<file path="src/rtl/stack_op_sequencer.sv">
// Sequencer for PUSH/POP/LOAD/CLEAR between the control unit, the SP register and the scratch RAM.
// Optional high-water tracking is enabled with `define STACK_HIGH_WATER_EN.
module stack_op_sequencer #(
  parameter int DW        = 10,
  parameter int DEPTH_MAX = 256
) (
  input  logic          CLK,
  input  logic          RST,
  input  logic          REQ,
  input  logic [1:0]    OP,
  input  logic [DW-1:0] DATA_IN,
  input  logic [7:0]    SP_IN,
  input  logic [DW-1:0] SCR_DATA_RD,
  output logic          BUSY,
  output logic          DONE,
  output logic          ERR,
  output logic [DW-1:0] DATA_OUT,
  output logic [8:0]    DEPTH,
  output logic          SP_LD,
  output logic          SP_INCR,
  output logic          SP_DECR,
  output logic          SP_RST,
  output logic [7:0]    SP_DATA_OUT,
  output logic [7:0]    SCR_ADDR,
  output logic          SCR_WE,
  output logic [DW-1:0] SCR_DATA_WR,
  output logic [8:0]    HIGH_WATER
);

  typedef enum logic [1:0] {
    S_IDLE     = 2'd0,
    S_EXEC     = 2'd1,
    S_POP_WAIT = 2'd2,
    S_FIN      = 2'd3
  } state_t;

  typedef enum logic [1:0] {
    OP_PUSH  = 2'b00,
    OP_POP   = 2'b01,
    OP_LOAD  = 2'b10,
    OP_CLEAR = 2'b11
  } op_t;

  localparam logic [8:0] LP_MAX = 9'(DEPTH_MAX);

  state_t        r_state;
  state_t        w_nstate;
  op_t           r_op;
  logic [DW-1:0] r_data;
  logic          r_err;
  logic [8:0]    r_depth;
  logic [DW-1:0] r_data_out;
  logic          w_push_ok;
  logic          w_pop_ok;

  assign w_push_ok = (r_depth < LP_MAX);
  assign w_pop_ok  = (r_depth != '0);

  // All strobes are decoded from registered state so RST removes them asynchronously.
  always_comb begin
    w_nstate    = r_state;
    SP_LD       = 1'b0;
    SP_INCR     = 1'b0;
    SP_DECR     = 1'b0;
    SP_RST      = 1'b0;
    SP_DATA_OUT = '0;
    SCR_ADDR    = '0;
    SCR_WE      = 1'b0;
    case (r_state)
      S_IDLE: begin
        if (REQ) w_nstate = S_EXEC;
      end
      S_EXEC: begin
        w_nstate = S_FIN;
        case (r_op)
          OP_PUSH: begin
            if (w_push_ok) begin
              SCR_ADDR = SP_IN - 8'd1;
              SCR_WE   = 1'b1;
              SP_DECR  = 1'b1;
            end
          end
          OP_POP: begin
            if (w_pop_ok) begin
              SCR_ADDR = SP_IN;
              w_nstate = S_POP_WAIT;
            end
          end
          OP_LOAD: begin
            SP_LD       = 1'b1;
            SP_DATA_OUT = r_data[7:0];
          end
          OP_CLEAR: begin
            SP_RST = 1'b1;
          end
          default: ;
        endcase
      end
      S_POP_WAIT: begin
        SCR_ADDR = SP_IN;
        SP_INCR  = 1'b1;
        w_nstate = S_FIN;
      end
      S_FIN: begin
        w_nstate = S_IDLE;
      end
      default: w_nstate = S_IDLE;
    endcase
  end

  always_ff @(posedge CLK or posedge RST) begin
    if (RST) begin
      r_state    <= S_IDLE;
      r_op       <= OP_PUSH;
      r_data     <= '0;
      r_err      <= 1'b0;
      r_depth    <= '0;
      r_data_out <= '0;
    end else begin
      r_state <= w_nstate;
      case (r_state)
        S_IDLE: begin
          if (REQ) begin
            r_op   <= op_t'(OP);
            r_data <= DATA_IN;
            r_err  <= 1'b0;
          end
        end
        S_EXEC: begin
          case (r_op)
            OP_PUSH: begin
              if (w_push_ok) r_depth <= r_depth + 9'd1;
              else           r_err   <= 1'b1;
            end
            OP_POP: begin
              if (!w_pop_ok) r_err <= 1'b1;
            end
            OP_LOAD, OP_CLEAR: r_depth <= '0;
            default: ;
          endcase
        end
        S_POP_WAIT: begin
          r_data_out <= SCR_DATA_RD;
          r_depth    <= r_depth - 9'd1;
        end
        default: ;
      endcase
    end
  end

`ifdef STACK_HIGH_WATER_EN
  logic [8:0] r_hw;
  always_ff @(posedge CLK or posedge RST) begin
    if (RST) begin
      r_hw <= '0;
    end else if (r_state == S_EXEC && r_op == OP_PUSH && w_push_ok &&
                 (r_depth + 9'd1) > r_hw) begin
      r_hw <= r_depth + 9'd1;
    end
  end
  assign HIGH_WATER = r_hw;
`else
  assign HIGH_WATER = '0;
`endif

  assign BUSY        = (r_state != S_IDLE);
  assign DONE        = (r_state == S_FIN);
  assign ERR         = (r_state == S_FIN) && r_err;
  assign DATA_OUT    = r_data_out;
  assign DEPTH       = r_depth;
  assign SCR_DATA_WR = r_data;

endmodule

</file>
<file path="config.mk">
export PLATFORM = ihp-sg13g2
export DESIGN_NAME = stack_op_sequencer
export DESIGN_NICKNAME = d
export VERILOG_FILES = /design/src/rtl/stack_op_sequencer.sv
export SDC_FILE = /design/constraint.sdc
export NUM_CORES = 1
export LEC_CHECK = 0
export ABC_AREA = 1
export BUFFER_PORTS_ARGS = -buffer_cell sg13g2_buf_1
export CORE_ASPECT_RATIO = 1.75
export CORE_MARGIN = 20
export CORE_UTILIZATION = 43
export DETAILED_ROUTE_END_ITERATION = 6
export PLACE_DENSITY = 0.69
export SKIP_LAST_GASP = 1
export SLEW_MARGIN = 20
export SYNTH_ARGS = -nofsm -noshare
export SYNTH_HDL_FRONTEND = slang
export SYNTH_SLANG_ARGS = --single-unit
export TNS_END_PERCENT = 5
</file>
<file path="constraint.sdc">
create_clock -name CLK -period 1.4 [get_ports CLK]
set_clock_uncertainty 0.15 [all_clocks]
set_input_delay 0.07 -clock CLK [delete_from_list [all_inputs] [get_ports CLK]]
set_output_delay 0.07 -clock CLK [all_outputs]
set_load 0.02 [all_outputs]
</file>
<file path="ihp-sg13g2_excerpts/config.mk">
# Excerpt of ihp-sg13g2/config.mk
# A value set with ?= is a default, which the design's own settings replace.
export DONT_USE_CELLS += \
sg13g2_lgcp_1 \
sg13g2_sighold \
sg13g2_slgcp_1 \
sg13g2_dfrbp_2
export MIN_ROUTING_LAYER    ?= Metal2
export MAX_ROUTING_LAYER    ?= Metal5
</file>
<file path="ihp-sg13g2_excerpts/tech.lef">
# Excerpt of ihp-sg13g2/lef/sg13g2_tech.lef
LAYER Metal2
  TYPE ROUTING ;
  DIRECTION VERTICAL ;
  PITCH 0.48 ;
  WIDTH 0.20 ;
END Metal2
LAYER Metal3
  TYPE ROUTING ;
  DIRECTION HORIZONTAL ;
  PITCH 0.42 ;
  WIDTH 0.20 ;
END Metal3
LAYER Metal4
  TYPE ROUTING ;
  DIRECTION VERTICAL ;
  PITCH 0.48 ;
  WIDTH 0.20 ;
END Metal4
LAYER Metal5
  TYPE ROUTING ;
  DIRECTION HORIZONTAL ;
  PITCH 0.42 ;
  WIDTH 0.20 ;
END Metal5
# Excerpt of ihp-sg13g2/lef/sg13g2_stdcell.lef
SITE CoreSite
  CLASS CORE ;
  SIZE 0.48 BY 3.78 ;
END CoreSite
</file>
<file path="ihp-sg13g2_excerpts/setRC.tcl">
# Excerpt of ihp-sg13g2/setRC.tcl
# kohm/um and pF/um, for estimates until the routed wires are extracted.
set_layer_rc -layer Metal2 -resistance 2.53519E-03 -capacitance 1.69121E-04
set_layer_rc -layer Metal3 -resistance 1.54329E-03 -capacitance 1.82832E-04
set_layer_rc -layer Metal4 -resistance 6.31424E-04 -capacitance 1.66454E-04
set_layer_rc -layer Metal5 -resistance 6.84051E-04 -capacitance 8.57431E-05
set_wire_rc -signal -resistance 2.07259E-03 -capacitance 1.73072E-04
set_wire_rc -clock -resistance 2.48603E-03 -capacitance 1.44812E-04
</file>
<file path="ihp-sg13g2_excerpts/cells.lib">
/* Parts of the Liberty data used for synthesis and timing (excerpt, values as in the source). It
   holds, for a selection of cell families, the type with the most total area after synthesis of run
   1. Some cells of the worst setup path after synthesis of run 1 are included. Some of that path's
   arcs have their delay table, in full. Other cells, attributes and tables are omitted. */
/* ihp-sg13g2/lib/sg13g2_stdcell_typ_1p20V_25C.lib */
library (sg13g2_stdcell_typ_1p20V_25C) {
  delay_model : table_lookup;
  capacitive_load_unit (1,pf);
  leakage_power_unit : "1pW";
  time_unit : "1ns";
  voltage_unit : "1V";
  nom_temperature : 25;
  nom_voltage : 1.2;
  operating_conditions (sg13g2_stdcell_typ_1p20V_25C) {
    process : 1;
    temperature : 25;
    voltage : 1.2;
  }
  lu_table_template (TIMING_DELAY_7x7ds1) {
    variable_1 : input_net_transition;
    variable_2 : total_output_net_capacitance;
  }
  cell (sg13g2_dfrbpq_1) {
    area : 48.9888;
    cell_leakage_power : 510.516;
    pin (Q) {
      direction : "output";
      function : "IQ";
      max_capacitance : 0.3;
    }
    pin (CLK) {
      direction : "input";
      capacitance : 0.00276968;
      rise_capacitance : 0.00296935;
      fall_capacitance : 0.00253673;
    }
    pin (D) {
      direction : "input";
      capacitance : 0.00141962;
      rise_capacitance : 0.00140953;
      fall_capacitance : 0.00142972;
    }
    pin (RESET_B) {
      direction : "input";
      capacitance : 0.00508666;
      rise_capacitance : 0.00509659;
      fall_capacitance : 0.00507838;
    }
    ff (IQ,IQN) {
      clear : "RESET_B'";
      clocked_on : "CLK";
      next_state : "D";
    }
  }
  cell (sg13g2_mux2_1) {
    area : 18.144;
    cell_leakage_power : 246.339;
    pin (X) {
      direction : "output";
      function : "(!S*A0)+(S*A1)";
      max_capacitance : 0.3;
    }
    pin (A0) {
      direction : "input";
      capacitance : 0.00278055;
      rise_capacitance : 0.00282301;
      fall_capacitance : 0.00273808;
    }
    pin (A1) {
      direction : "input";
      capacitance : 0.00288461;
      rise_capacitance : 0.0029269;
      fall_capacitance : 0.00284232;
    }
    pin (S) {
      direction : "input";
      capacitance : 0.00505031;
      rise_capacitance : 0.00509659;
      fall_capacitance : 0.00500403;
    }
  }
  cell (sg13g2_nand2_1) {
    area : 7.2576;
    cell_leakage_power : 81.2456;
    pin (Y) {
      direction : "output";
      function : "!(A*B)";
      max_capacitance : 0.3;
    }
    pin (A) {
      direction : "input";
      capacitance : 0.00288593;
      rise_capacitance : 0.00292764;
      fall_capacitance : 0.00284422;
    }
    pin (B) {
      direction : "input";
      capacitance : 0.00297812;
      rise_capacitance : 0.00309603;
      fall_capacitance : 0.0028602;
    }
  }
  cell (sg13g2_nand4_1) {
    area : 10.8864;
    pin (Y) {
      direction : "output";
      function : "!(A*B*C*D)";
      max_capacitance : 0.3;
      timing () {
        related_pin : "A";
        timing_sense : negative_unate;
        timing_type : combinational;
        cell_fall (TIMING_DELAY_7x7ds1) {
          index_1 ("0.0186, 0.0966, 0.174, 0.3294, 0.6408, 1.263, 2.5074");
          index_2 ("0.001, 0.0234, 0.039, 0.0648, 0.108, 0.18, 0.3");
          values ( \
            "0.0571422, 0.23621, 0.358715, 0.560983, 0.899797, 1.46363, 2.40448", \
            "0.0832838, 0.269501, 0.392465, 0.595222, 0.934148, 1.49842, 2.43911", \
            "0.101703, 0.302745, 0.426483, 0.629321, 0.968394, 1.53301, 2.47339", \
            "0.128065, 0.362824, 0.492718, 0.69756, 1.03638, 1.60097, 2.54196", \
            "0.166688, 0.458366, 0.607765, 0.829731, 1.17673, 1.74079, 2.68016", \
            "0.222943, 0.598115, 0.783269, 1.04512, 1.43144, 2.02012, 2.9652", \
            "0.306275, 0.798252, 1.03454, 1.36326, 1.83016, 2.50546, 3.51282" \
          );
        }
      }
    }
    pin (A) {
      direction : "input";
      capacitance : 0.00287103;
      rise_capacitance : 0.00290247;
      fall_capacitance : 0.00283958;
    }
    pin (B) {
      direction : "input";
      capacitance : 0.00301034;
      rise_capacitance : 0.00310698;
      fall_capacitance : 0.00291369;
    }
    pin (C) {
      direction : "input";
      capacitance : 0.00302907;
      rise_capacitance : 0.00313842;
      fall_capacitance : 0.00291972;
    }
    pin (D) {
      direction : "input";
      capacitance : 0.00299934;
      rise_capacitance : 0.00312127;
      fall_capacitance : 0.00287742;
    }
  }
  cell (sg13g2_nor2_1) {
    area : 7.2576;
    cell_leakage_power : 82.9235;
    pin (Y) {
      direction : "output";
      function : "!(A+B)";
      max_capacitance : 0.3;
    }
    pin (A) {
      direction : "input";
      capacitance : 0.00304068;
      rise_capacitance : 0.00301218;
      fall_capacitance : 0.00306918;
    }
    pin (B) {
      direction : "input";
      capacitance : 0.00291906;
      rise_capacitance : 0.00299277;
      fall_capacitance : 0.00284534;
    }
  }
  cell (sg13g2_nor2_2) {
    area : 10.8864;
    pin (Y) {
      direction : "output";
      function : "!(A+B)";
      max_capacitance : 0.3;
      timing () {
        related_pin : "A";
        timing_sense : negative_unate;
        timing_type : combinational;
        cell_rise (TIMING_DELAY_7x7ds1) {
          index_1 ("0.0186, 0.0966, 0.174, 0.3294, 0.6408, 1.263, 2.5074");
          index_2 ("0.001, 0.0234, 0.039, 0.0648, 0.108, 0.18, 0.3");
          values ( \
            "0.0393946, 0.106203, 0.15156, 0.226241, 0.351065, 0.55913, 0.905332", \
            "0.0627281, 0.136898, 0.183051, 0.258155, 0.383367, 0.591488, 0.938075", \
            "0.0745904, 0.16073, 0.209575, 0.286174, 0.411712, 0.620061, 0.966714", \
            "0.0886413, 0.198483, 0.254663, 0.338018, 0.468399, 0.678387, 1.02547", \
            "0.103554, 0.253653, 0.325128, 0.424193, 0.570256, 0.792368, 1.14477", \
            "0.12346, 0.326083, 0.422011, 0.551189, 0.728166, 0.984079, 1.36435", \
            "0.151259, 0.4223, 0.551574, 0.725507, 0.961217, 1.27751, 1.72753" \
          );
        }
      }
    }
    pin (A) {
      direction : "input";
      capacitance : 0.00580332;
      rise_capacitance : 0.0057576;
      fall_capacitance : 0.00584904;
    }
    pin (B) {
      direction : "input";
      capacitance : 0.00560432;
      rise_capacitance : 0.00575112;
      fall_capacitance : 0.00545751;
    }
  }
}
</file>
=== Word-level counts from Yosys, hierarchy flattened ===
Index checks and enable logic that the tools add are counted.

* Input bits: 33
* Register bits: 34
* Word-level logic and storage cells: 59

* Mux-type cells: 26
* Magnitude comparators: 1
* Equal/unequal tests: 12
* Reductions and logical operators: 11
* $add $sub $neg: 3

{| class="wikitable"
|+ Operators by type and width
! operator !! count
|-
| case mux 9 bit (2 select lines) || 2
|-
| two-way mux 8 bit || 4
|-
| case mux 8 bit (2 select lines) || 2
|-
| two-way mux 1 bit || 13
|-
| adder 9 x 1 -> 9 bit, second input constant || 1
|-
| < comparator 9 bit, second input constant || 1
|-
| two-way mux 9 bit || 1
|-
| inequality test 3 bit, second input constant || 3
|-
| nonzero test 9 bit || 1
|-
| subtractor 9 x 1 -> 9 bit, second input constant || 1
|-
| == test 2 bit, second input constant || 4
|-
| case mux 2 bit (4 select lines) || 1
|-
| subtractor 8 x 1 -> 8 bit, second input constant || 1
|-
| nonzero test 2 bit || 3
|-
| AND reduction 5 bit || 1
|-
| == test 2 x 1 -> 1 bit, second input constant || 2
|-
| logical NOT 2 bit || 2
|-
| case mux 1 bit (2 select lines) || 2
|-
| inequality test 3 x 1 -> 1 bit, second input constant || 1
|-
| inequality test 3 x 2 -> 1 bit, second input constant || 1
|-
| AND reduction 3 bit || 1
|-
| two-way mux 2 bit || 1
|-
| inequality test 2 bit, second input constant || 1
|-
| AND reduction 2 bit || 1
|-
| 2 further kinds || 2
|}

=== Longest topological paths before layout ===
Gate-level depths: netlist of run 1.

* Depth after elaboration: 4
* Depth in mapped cells: 10
* Mapped depth without buffers: 10

=== Least setup slack after synthesis of run 1 ===
OpenSTA, ideal clock, no wires.

* Kind: register to output
* Start: reg r_depth[0] (netlist: DEPTH[0])
* End: out SCR_ADDR[2]
* Arrival: 1,148 ps
* Setup slack: 32 ps
* Stages on the path, launching flop included: 9
* Path through: dfrbpq_1 > nor2_2 > nand4_1 > nor3_2 > nand3_1 > nand3_1 > nand2_2 > nand2_1 > nand2b_1

* Cells in the longest elaborated chain, start to end: 4
* Elaborated cells between the ends (all ways): 6

{| class="wikitable"
|+ RTL lines
! item !! line !! source
|-
| from (decl) || 51 || <nowiki>logic [8:0] r_depth;</nowiki>
|-
| from (signal assigned) || 132 || <nowiki>if (w_push_ok) r_depth <= r_depth + 9'd1;</nowiki>
|-
| from (signal assigned) || 144 || <nowiki>r_depth <= r_depth - 9'd1;</nowiki>
|-
| < comparator 9 bit / nonzero test 9 bit (equally long branches) || 56, 57 ||
|-
| two-way mux 8 bit, on equally long branches || 77, 84 ||
|-
| case mux 8 bit (2 select lines) (*) || 75 || <nowiki>case (r_op)</nowiki>
|-
| case mux 8 bit (2 select lines) (*) || 69 || <nowiki>case (r_state)</nowiki>
|-
| to (decl) || 24 || <nowiki>output logic [7:0] SCR_ADDR,</nowiki>
|}

Mark *: on every way between the ends. The rest lies on a longest branch, timed or not.

=== Worst setup path after layout of run 1 ===
* Start: reg r_depth[0] (netlist: DEPTH[0])
* End: reg r_depth[8] (netlist: DEPTH[8])

* Cells in the longest elaborated chain, start to end: 4
* Elaborated cells between the ends (all ways): 8

{| class="wikitable"
|+ RTL lines
! item !! line !! source
|-
| adder 9 x 1 -> 9 bit || 132 ||
|-
| two-way mux 9 bit || 132 ||
|-
| case mux 9 bit (2 select lines) || 130 || <nowiki>case (r_op)</nowiki>
|-
| case mux 9 bit (2 select lines) || 121 || <nowiki>case (r_state)</nowiki>
|}

Parallel ways exist; a longest one is shown, timed or not. The select of a mux whose other input is x is not followed.
A chain may end at the register's enable or synchronous reset.

=== The excerpt's cells in the synthesized netlist of run 1 ===
{| class="wikitable"
|+ Cells by type
! cell type !! count !! area of all instances (um^2)
|-
| dfrbpq_1 || 34 || 1,665.6
|-
| nand2_1 || 48 || 348.4
|-
| mux2_1 || 15 || 272.2
|-
| nor2_1 || 31 || 225.0
|-
| nand4_1 || 1 || 10.9
|-
| nor2_2 || 1 || 10.9
|-
| other types (16) || 119 || 977.7
|-
| total || 249 || 3,510.6
|}

=== Slew, load and delay along the worst setup path after synthesis of run 1 ===
OpenSTA, ideal clock, no wires.

* Kind: register to output
* Clock arrival at the launching flip-flop: 0.0000 ns

{| class="wikitable"
|+ Arcs
! cell type !! timing arc !! edge in and out !! input transition (ns) !! fanout !! output load (pF) !! arc delay (ns)
|-
| dfrbpq_1 || CLK->Q || rise->fall || 0.0000 || 5 || 0.0347 || 0.2251
|-
| nor2_2 || A->Y || fall->rise || 0.1122 || 5 || 0.0169 || 0.1195
|-
| nand4_1 || A->Y || rise->fall || 0.0976 || 4 || 0.0140 || 0.1914
|-
| nor3_2 || C->Y || fall->rise || 0.1913 || 4 || 0.0144 || 0.1545
|-
| nand3_1 || A->Y || rise->fall || 0.1470 || 3 || 0.0086 || 0.1339
|-
| nand3_1 || A->Y || fall->rise || 0.1124 || 1 || 0.0057 || 0.0700
|-
| nand2_2 || A->Y || rise->fall || 0.0549 || 7 || 0.0199 || 0.0830
|-
| nand2_1 || A->Y || fall->rise || 0.0750 || 1 || 0.0031 || 0.0455
|-
| nand2b_1 || B->Y || rise->fall || 0.0348 || 1 || 0.0200 || 0.1251
|}

* Arrival: 1.1482 ns
* Data required time: 1.1800 ns
* Setup slack: 0.0318 ns

==> results of run 1 <==
==> how the worst max path moves through the flow <==
stage | to | slack [ns]
5_1_grt | SCR_ADDR[2] | -0.31
3_3_place_gp | SCR_ADDR[2] | 0.04
3_5_place_dp | SCR_ADDR[2] | 0.01
6_report | DEPTH[8] | -0.19
4_1_cts | SCR_ADDR[2] | -0.22
2_1_floorplan | SCR_ADDR[2] | 0.03
==> flip-flops by register name, indices dropped and copies added, names as in the netlist <==
name,count
SCR_DATA_WR,10
DATA_OUT,10
DEPTH,9
r_op,2
r_err,1
r_state,2
==> kinds of logic after synthesis <==
logic type / count (synthesis) / share of synthesized area
buffers and inverters: 45 / 0.0775
AOI/OAI and AO/OA: 35 / 0.0940
DFF: 34 / 0.474
muxes: 15 / 0.0775
xor gates and xnor gates: 2 / 0.00827
and+or+nand+nor: 117 / 0.266
other: 1 / 0.00207
==> area by class of cell <==
class | count | area, µm²
inverters | 31 | 180
multi-input cells | 169 | 1580
repair buffers | 148 | 1330
tie cells | 9 | 65.3
clock buffers | 9 | 131
flip-flops and latches | 34 | 1670
fillers | 421 | 2690
clock inverters | 6 | 32.7
==> per-stage QoR <==
stage / instances / utilization / power (W) / setup TNS, ns / cell area (µm²)
after floorplan: 257 / - / 0.00348 / 0 / 3570
after global placement: 352 / 0.556 / 0.00417 / 0 / 4270
after detailed placement: 352 / 0.556 / 0.00420 / 0 / 4270
after CTS: 405 / 0.647 / 0.00482 / -2.36 / 4960
after global routing: 406 / 0.650 / 0.00513 / -4.44 / 4990
final: 406 / 0.650 / 0.00482 / -1.89 / 4990
==> report_power, final <==
| part | switching [W] | internal, W |
|---|---|---|
| sequential | 0.000188 | 0.00198 |
| combinational | 0.00130 | 0.000873 |
| clock | 0.000241 | 0.000248 |
| total | 0.00172 | 0.00310 |
==> routing by layer <==
| metal | vias to the layer above | wire length, µm | track usage | share of wire |
|---|---|---|---|---|
| Metal1 | 1117 | - | - | - |
| Metal4 | 0 | 298 | 0.00222 | 0.033 |
| Metal5 | - | 0 | 0 | 0 |
| Metal2 | 870 | 5680 | 0.228 | 0.63 |
| Metal3 | 51 | 2990 | 0.0848 | 0.33 |
==> cells in the mapped netlist, drive strengths merged <==
cell	instances	share of area
nand2	49	0.10
a22oi	7	0.022
nand2b	10	0.026
a21oi	18	0.047
o21ai	10	0.026
buf	14	0.029
xnor2	2	0.0083
nand4	1	0.0031
nor2	32	0.067
dfrbpq	34	0.47
tielo	1	0.0021
inv	31	0.049
and2	3	0.0078
nor2b	5	0.014
mux2	15	0.078
nand3	13	0.034
nor3	4	0.012
==> critical path: cells and delay by family (launching register included) <==
kind | cells | cell delay (ns)
DFF | 1 | 0.19
buffers and inverters | 6 | 0.46
and+or+nand+nor | 10 | 0.68
==> what timing repair did <==
action | CTS | global route
endpoints found under the hold margin | 24 | 0
setup endpoints to repair | 17 | 22
hold buffers | 24 | 0
setup buffers | 14 | 2
resized for setup | 12 | 6
pin swaps | 3 | 3
==> reports/metrics.cfg, run 1 <==
[run_status]
result_of_the_run = complete, but fails checks
violations = negative setup slack

[setup_path]
critical_path.slowest_cell = dfrbpq_2
start_kind = register
critical_path.max_fanout = 3
worst-r2r-cell-count = 16
worst_setup_path_startpoint = DEPTH[0]
cp_cell_sequence = nor2_2 -> nand4_1 -> nor3_2 -> buf_1 -> buf_1 -> buf_1 -> buf_1 -> buf_1 -> buf_1 -> nand2_1 -> nand2_1 -> nand2_1 -> nand2_1 -> nand2_1 -> nand2_1 -> nand2_1
critical_path.reg2reg.endpoint = DEPTH[8]
critical_path.endpoint_type = register
cp_data_arrival_time_ns = 1.55
path_common_cell = nand2_1
critPathMaxStageDelay_ns = 0.19
r2r-start = DEPTH[0]
rrSetupSlack_ns = -0.19
cp_data_required_time_ns = 1.36
type_of_the_worst_setup_path = register to register

[global_routing]
maximum_number_of_pins_on_one_net_before_global_route_repair = 9
grt_overflow_total = 0
antenna_found_initial = 0
first_global_vias = 2001
global_route.usage.total = 0.0737
grt_first_pass_wirelength_um = 13700

[cts]
numClockSinks = 34
htreeDepth = 3
tritoncts = built
cts.reportedPaths.clkPinSlew_ns = 0.04
clock_latency_ns = 0.22
cts_made_buffers = 9
clk_root_buffer_cell = buf_4
clk_path_buf_depth = 2

[placement]
post_detailed_placement_half_perimeter_wirelength_um = 6910
place.gp.congestion = 0.563
post_place_worst_slack_ns = 0.0104
numPortBuffers = 85

[route]
routed_wire_length_per_instance_um = 22.1
vias_per_cell = 5.02
drt_first_iter_violations = 148
total_number_of_vias = 2038
drt_pre_antenna_iters = 4
route.final.wire_length_um = 8970
drc_markers = 0
ant_nets = 0

[layout]
most-common-layout-cells = buf_1 (116), nand2_1 (44), inv_1 (35), nor2_1 (31), dfrbpq_1 (30)
drive_above_1_share = 0.0764
final_nets = 435
final_common_cell = buf_1
antenna-diode-count = 0
synthToLayoutAreaGrowth_pct = 42.1

[yosys]
netlist_area_um2 = 3510
synth_seq_cells = 34
yosys_warnings = 1
synthDistinctLibCells = 22
avgSynthCellArea_um2 = 14.1
netlist_instances = 249
synth-seq-area-share = 0.474

[pwr]
worst_ir_drop_vdd_uv = 10300
leakage_power_nw = 196
p_per_area_nw_per_um2 = 967

[sta]
timing_worst_slew_pin_value_ns = 0.328
drv_fanout = 0
fmaxAchievable_ghz = 0.629
report.final.slew_viol_count = 0
setup_repair_after_global_routing_missed_its_margin = true
layout_worst_path_cycle_share = 1.14
post-route-min-period_ns = 1.59
setup_slack_ns = -0.190
slew-limit-headroom = 0.869
setup_viol = 19
hold_ws_ns = 0.0214
timing.final.hold_violations = 0

[floorplan]
taps = 0
die-height_um = 160
row_count = 30
die_w_um = 108
fp.dieArea_um2 = 17300
io_pins = 95
initial_cell_density_of_the_core = 0.457
fp.coreArea_um2 = 7670

[hold_path]
hold_path.class = primary input to async pin

[job]
max_cap_violations = 0

No activity file was read; power rests on OpenSTA's default activity.
==> run 2: changes to the inputs <==
--- a/config.mk
+++ b/config.mk
@@ -11,7 +11,9 @@
 export CORE_MARGIN = 20
 export CORE_UTILIZATION = 43
 export DETAILED_ROUTE_END_ITERATION = 6
+export GPL_TIMING_DRIVEN = 0
 export PLACE_DENSITY = 0.69
+export SKIP_CTS_REPAIR_TIMING = 1
 export SKIP_LAST_GASP = 1
 export SLEW_MARGIN = 20
 export SYNTH_ARGS = -nofsm -noshare
==> run 2 against run 1 <==
The flow still finishes with violations (negative setup slack). Setup slack lost 0.11 ns. Count of clock-buffer cells in the layout is the same. Maximum frequency shrank 6.3%. Sequential share of layout area grew 0.38 points. Cell count shrank 0.74%. Sequential power is essentially flat. Via count shrank 0.59%. Largest power group is now sequential cells. Highest routed layer unchanged.
==> reports/metrics.cfg, run 2 (same netlist as run 1, synthesis figures left out) <==
[floorplan]
fp.dieArea_um2 = 17300  ; unchanged
die-height_um = 160  ; unchanged
initial_cell_density_of_the_core = 0.457  ; unchanged
fp.coreArea_um2 = 7670  ; unchanged
taps = 0  ; unchanged
die_w_um = 108  ; unchanged
row_count = 30  ; unchanged
io_pins = 95  ; unchanged

[route]
route.final.wire_length_um = 9000  ; was 8970 µm
routed_wire_length_per_instance_um = 22.3  ; was 22.1 µm
drc_markers = 0  ; unchanged
vias_per_cell = 5.03  ; was 5.02
drt_first_iter_violations = 124  ; was 148
drt_pre_antenna_iters = 4  ; unchanged
total_number_of_vias = 2026  ; was 2038
ant_nets = 0  ; unchanged

[layout]
final_common_cell = buf_1  ; unchanged
most-common-layout-cells = buf_1 (116), nand2_1 (45), inv_1 (35), dfrbpq_1 (31), nor2_1 (31)  ; was buf_1 (116), nand2_1 (44), inv_1 (35), nor2_1 (31), dfrbpq_1 (30)
drive_above_1_share = 0.0670  ; was 0.0764
final_nets = 432  ; was 435
area.sequential_um2 = 1670  ; about the same
finish.instance_area_um2 = 4930  ; was 4990 µm²
multi_input_area_um2 = 1580  ; about the same
synthToLayoutAreaGrowth_pct = 40.3  ; was 42.1%
final.fill_count = 412  ; was 421
antenna-diode-count = 0  ; unchanged

[setup_path]
path_buf_inv = 2  ; was 6
cp_data_required_time_ns = 1.18  ; was 1.36 ns
path_delay_family = simple AND/OR/NAND/NOR gates  ; unchanged
critical_path.endpoint_type = output pin  ; was register
critical_path.slowest_cell = dfrbpq_2  ; unchanged
type_of_the_worst_setup_path = register to output pin  ; was register to register
start_kind = register  ; unchanged
critical_path.max_fanout = 7  ; was 3
cp_cell_sequence = nor2_2 -> nand4_1 -> buf_4 -> nor3_2 -> nand3_1 -> nand3_1 -> nand2_2 -> nand2_1 -> nand2b_1 -> buf_1  ; was nor2_2 -> nand4_1 -> nor3_2 -> buf_1 -> buf_1 -> buf_1 -> buf_1 -> buf_1 -> buf_1 -> nand2_1 -> nand2_1 -> nand2_1 -> nand2_1 -> nand2_1 -> nand2_1 -> nand2_1
cp_data_arrival_time_ns = 1.48  ; was 1.55 ns
critPathMaxStageDelay_ns = 0.19  ; about the same
path_common_cell = nand3_1  ; was nand2_1

[pwr]
leakage_power_nw = 200  ; was 196 nW
p_per_area_nw_per_um2 = 960  ; was 967 nW/µm²
worst_ir_drop_vdd_uv = 7230  ; was 10300 µV

[sta]
hold_ws_ns = 0.0238  ; was 0.0214 ns
setup_viol = 25  ; was 19
timing_worst_slew_pin_value_ns = 0.319  ; was 0.328 ns
post-route-min-period_ns = 1.70  ; was 1.59 ns
setup_slack_ns = -0.298  ; was -0.190 ns
fmaxAchievable_ghz = 0.589  ; was 0.629 GHz
timing.final.hold_violations = 0  ; unchanged
report.final.slew_viol_count = 0  ; unchanged
layout_worst_path_cycle_share = 1.21  ; was 1.14
drv_fanout = 0  ; unchanged
setup_repair_after_global_routing_missed_its_margin = true  ; unchanged
slew-limit-headroom = 0.873  ; was 0.869

[global_routing]
grt_overflow_total = 0  ; unchanged
first_global_vias = 1849  ; was 2001
antenna_found_initial = 0  ; unchanged
maximum_number_of_pins_on_one_net_before_global_route_repair = 9  ; unchanged
global_route.usage.total = 0.0681  ; was 0.0737
grt_first_pass_wirelength_um = 12500  ; was 13700 µm

[job]
max_cap_violations = 0  ; unchanged

[run_status]
result_of_the_run = complete, but fails checks  ; unchanged
violations = negative setup slack  ; unchanged

[placement]
place_area_um2 = 4270  ; about the same
post_detailed_placement_half_perimeter_wirelength_um = 6870  ; was 6910 µm
numPortBuffers = 85  ; unchanged
place.gp.congestion = 0.565  ; was 0.563

[cts]
htreeDepth = 3  ; unchanged
cts.reportedPaths.clkPinSlew_ns = 0.04  ; about the same
cts_made_buffers = 9  ; unchanged
clk_root_buffer_cell = buf_4  ; unchanged
numClockSinks = 34  ; unchanged
tritoncts = built  ; unchanged
clk_path_buf_depth = 2  ; unchanged
clock_latency_ns = 0.22  ; about the same

[hold_path]
hold_path.class = primary input to register  ; was primary input to async pin

-- run 2: tightest hold or removal path: stages --
cell and delay [ns]:
buf_1 0.06, nand2_1 0.05, buf_1 0.09, nor2_1 0.06, a21oi_1 0.03
-- run 2: worst paths after layout --
check / startpoint / end / slack (ns) / depth (start not counted)
worst max-delay path: DEPTH[1] / SCR_ADDR[4] / -0.30 / 10
worst min-delay path: REQ / SCR_DATA_WR[4] / 0.02 / 5
worst min register to register: r_err / r_err / 0.15 / 2
worst max register to register: r_state[0] / DEPTH[3] / -0.10 / 9
max in group asynchronous: RST / DATA_OUT[9] / 0.50 / 5
min in group asynchronous: RST / DEPTH[4] / 0.09 / 3
-- run 2: power by group --
group / total (W) / internal (W) / switching [W]
combinational: 0.00208 / 0.000808 / 0.00127
clock: 0.000486 / 0.000248 / 0.000237
sequential: 0.00217 / 0.00197 / 0.000196
total: 0.00473 / 0.00303 / 0.00170
-- run 2: stage by stage --
| step | setup slack, ns | setup TNS, ns | util | power, W | instances |
|---|---|---|---|---|---|
| floorplan | 0.0318 | 0 | - | 0.00348 | 257 |
| detailed placement | -0.213 | -2.05 | 0.556 | 0.00415 | 353 |
| finish | -0.298 | -3.14 | 0.642 | 0.00473 | 403 |
| global placement | -0.193 | -1.59 | 0.545 | 0.00408 | 342 |
| global route | -0.445 | -7.41 | 0.642 | 0.00505 | 403 |
| CTS | -0.462 | -4.72 | 0.577 | 0.00464 | 368 |
-- run 2: area by class of cell --
| cell class | count | area share |
|---|---|---|
| multi-input combinational | 169 | 0.320 |
| buffer | 14 | 0.0206 |
| tie | 9 | 0.0133 |
| sequential | 34 | 0.339 |
| clock inverter | 6 | 0.00663 |
| inverter | 31 | 0.0350 |
| timing repair buffer | 131 | 0.239 |
| clock buffer | 9 | 0.0265 |
-- run 2: routing by layer --
metal	up-vias	track usage	wire, µm
Metal5	-	0	0
Metal4	0	0	165
Metal3	41	0.0844	3090
Metal2	873	0.205	5750
Metal1	1112	-	-
==> run 3: changes to the inputs <==
--- a/config.mk
+++ b/config.mk
@@ -5,17 +5,16 @@
 export SDC_FILE = /design/constraint.sdc
 export NUM_CORES = 1
 export LEC_CHECK = 0
-export ABC_AREA = 1
 export BUFFER_PORTS_ARGS = -buffer_cell sg13g2_buf_1
 export CORE_ASPECT_RATIO = 1.75
 export CORE_MARGIN = 20
 export CORE_UTILIZATION = 43
 export DETAILED_ROUTE_END_ITERATION = 6
 export GPL_TIMING_DRIVEN = 0
-export PLACE_DENSITY = 0.69
+export PLACE_DENSITY = 0.67
 export SKIP_CTS_REPAIR_TIMING = 1
 export SKIP_LAST_GASP = 1
-export SLEW_MARGIN = 20
+export SLEW_MARGIN = 30
 export SYNTH_ARGS = -nofsm -noshare
 export SYNTH_HDL_FRONTEND = slang
 export SYNTH_SLANG_ARGS = --single-unit
==> run 3 against run 2 <==
The flow still finishes with violations (negative setup slack). Sequential share of layout area decreased by 3.7 points. Combinational power increased by 42%. Count of clock-buffer cells in the layout unchanged. Largest power group is now combinational logic.
==> reports/metrics.cfg, run 3 <==
[route]
dr.max_layer_used = Metal4  ; unchanged
ant_nets = 0  ; unchanged
drt_first_iter_violations = 111  ; was 124
routedLengthmetal2_um = 6130  ; was 5750 µm
metal4_length_um = 173  ; was 165 µm
route.final.wire_length_um = 10000  ; was 9000 µm
vias_per_cell = 5.49  ; was 5.03
total_number_of_vias = 2200  ; was 2026
drt_pre_antenna_iters = 4  ; unchanged
routed_wire_length_per_instance_um = 24.9  ; was 22.3 µm
wl_metal3_um = 3690  ; was 3090 µm
drc_markers = 0  ; unchanged

[placement]
post_detailed_placement_half_perimeter_wirelength_um = 7520  ; was 6870 µm
place.gp.congestion = 0.514  ; was 0.565
post_place_worst_slack_ns = -0.328  ; was -0.213 ns
numPortBuffers = 85  ; unchanged
place_area_um2 = 4700  ; was 4270 µm²

[cts]
cts_made_buffers = 9  ; unchanged
htreeDepth = 3  ; unchanged
clk_root_buffer_cell = buf_4  ; unchanged
cts.reportedPaths.clkPinSlew_ns = 0.04  ; about the same
numClockSinks = 34  ; unchanged
tritoncts = built  ; unchanged
clock_latency_ns = 0.22  ; about the same
clk_path_buf_depth = 2  ; unchanged

[floorplan]
row_count = 32  ; was 30
die_w_um = 112  ; was 108 µm
die-height_um = 166  ; was 160 µm
initial_cell_density_of_the_core = 0.448  ; was 0.457
fp.coreArea_um2 = 8650  ; was 7670 µm²
fp.dieArea_um2 = 18500  ; was 17300 µm²
taps = 0  ; unchanged
io_pins = 95  ; unchanged

[global_routing]
grt_overflow_total = 0  ; unchanged
antenna_found_initial = 0  ; unchanged
grt_first_pass_wirelength_um = 13900  ; was 12500 µm
global_route.usage.total = 0.0692  ; was 0.0681
first_global_vias = 1995  ; was 1849
maximum_number_of_pins_on_one_net_before_global_route_repair = 9  ; unchanged

[sta]
timing_worst_slew_pin_value_ns = 0.324  ; was 0.319 ns
slew-limit-headroom = 0.871  ; was 0.873
fmaxAchievable_ghz = 0.660  ; was 0.589 GHz
setup_slack_ns = -0.114  ; was -0.298 ns
post-route-min-period_ns = 1.51  ; was 1.70 ns
layout_worst_path_cycle_share = 1.08  ; was 1.21
setup_viol = 17  ; was 25
setup_repair_after_global_routing_missed_its_margin = true  ; unchanged
report.final.slew_viol_count = 0  ; unchanged
timing.final.hold_violations = 0  ; unchanged
drv_fanout = 0  ; unchanged

[yosys]
synthDominantCellAreaShare = 0.430  ; was 0.474
netlist_instances = 237  ; was 249
avgSynthCellArea_um2 = 16.4  ; was 14.1 µm²
synth-main-ff-cell = dfrbpq_1  ; unchanged
yosys_warnings = 1  ; unchanged
synth.top_cells.by_count = dfrbpq_1 (34), mux2_1 (22), inv_1 (18)  ; was nand2_1 (48), dfrbpq_1 (34), nor2_1 (31)
synthDistinctLibCells = 34  ; was 22
post_synth_main_area_contributors = dfrbpq_1 (43%), mux2_1 (10%), buf_8 (3.7%), a21oi_1 (3.5%), a221oi_1 (3.4%)  ; was dfrbpq_1 (47%), nand2_1 (9.9%), mux2_1 (7.8%), nor2_1 (6.4%), a21oi_1 (4.7%)
cell_taking_the_most_area_after_synthesis = dfrbpq_1  ; unchanged
synth-seq-area-share = 0.430  ; was 0.474
netlist_area_um2 = 3880  ; was 3510 µm²
synth_seq_cells = 34  ; unchanged
yosysMostFrequentCell = dfrbpq_1  ; was nand2_1

[run_status]
result_of_the_run = complete, but fails checks  ; unchanged
violations = negative setup slack  ; unchanged

[layout]
multi_input_area_um2 = 1770  ; was 1580 µm²
drive_above_1_share = 0.147  ; was 0.0670
final_common_cell = buf_1  ; unchanged
final.fill_count = 458  ; was 412
antenna-diode-count = 0  ; unchanged
area.sequential_um2 = 1680  ; was 1670 µm²
finish.instance_area_um2 = 5570  ; was 4930 µm²
final_nets = 430  ; was 432
synthToLayoutAreaGrowth_pct = 43.6  ; was 40.3%
most-common-layout-cells = buf_1 (112), dfrbpq_1 (26), dlygate4sd3_1 (24), inv_1 (23), mux2_1 (22)  ; was buf_1 (116), nand2_1 (45), inv_1 (35), dfrbpq_1 (31), nor2_1 (31)

[setup_path]
type_of_the_worst_setup_path = register to output pin  ; unchanged
cp_data_required_time_ns = 1.18  ; about the same
critical_path.endpoint_type = output pin  ; unchanged
critical_path.max_fanout = 5  ; was 7
cp_data_arrival_time_ns = 1.29  ; was 1.48 ns
start_kind = register  ; unchanged

[pwr]
p_per_area_nw_per_um2 = 1020  ; was 960 nW/µm²
leakage_power_nw = 234  ; was 200 nW
worst_ir_drop_vdd_uv = 6860  ; was 7230 µV

[hold_path]
hold_path.class = register to register  ; was primary input to register

[job]
max_cap_violations = 0  ; unchanged

[run 3: worst paths after layout]
kind                       startpoint           to  slack [ns]  cells past startpoint
max                          DEPTH[3]  SCR_ADDR[0]       -0.11                      7
min                             r_err        r_err        0.16                      1
max reg2reg                r_state[1]     DEPTH[6]       -0.05                      6
min reg2reg                     r_err        r_err        0.16                      1
max in group asynchronous         RST  DATA_OUT[3]        0.21                      5
min in group asynchronous         RST  DATA_OUT[8]        0.31                      3
[run 3: layout make-up]
cell class	count	area share
plain buffers	22	0.0414
clock buffers	9	0.0235
clock inverters	6	0.00587
inverters	19	0.0199
multi-input cells	156	0.318
flip-flops and latches	34	0.302
tie cells	9	0.0117
repair buffers	146	0.278
[run 3: per-layer routing]
layer | GRT usage | vias to the layer above
Metal1 | - | 1174
Metal2 | 0.197 | 992
Metal3 | 0.0923 | 34
Metal4 | 0 | 0
Metal5 | 0 | -
[run 3: per-stage QoR]
stage / utilization / total power (W) / hold slack [ns] / instances / setup TNS, ns
final: 0.643 / 0.00568 / 0.159 / 401 / -0.972
after global routing: 0.643 / 0.00602 / 0.178 / 401 / -3.15
after CTS: 0.563 / 0.00531 / -0.121 / 366 / -11.15
after detailed placement: 0.544 / 0.00481 / 0.112 / 351 / -7.10
after global placement: 0.526 / 0.00467 / 0.110 / 330 / 0
after floorplan: - / 0.00399 / 0.0513 / 245 / 0
[run 3: cells by family (layout without fill, tap and decap cells)]
group                     Yosys count  in the layout  share of synthesized area
muxes                              22             22                      0.103
and+or+nand+nor                    86             86                      0.219
buffers and inverters              46            202                      0.112
xor gates and xnor gates            1              1                    0.00374
other                               1              9                    0.00187
AOI/OAI and AO/OA                  47             47                      0.131
DFF                                34             34                      0.430
[run 3: critical path: stages (launching register included)]
cell      delay, ns
dfrbpq_2       0.21
buf_16         0.08
nor4_2         0.20
nand3_1        0.12
buf_4          0.12
a21oi_2        0.12
o21ai_1        0.10
buf_2          0.11
[run 3: where the power goes]
part           internal (W)  switching, W
Sequential          0.00201      0.000229
Clock              0.000248      0.000240
Combinational       0.00141       0.00154
Total               0.00367       0.00201
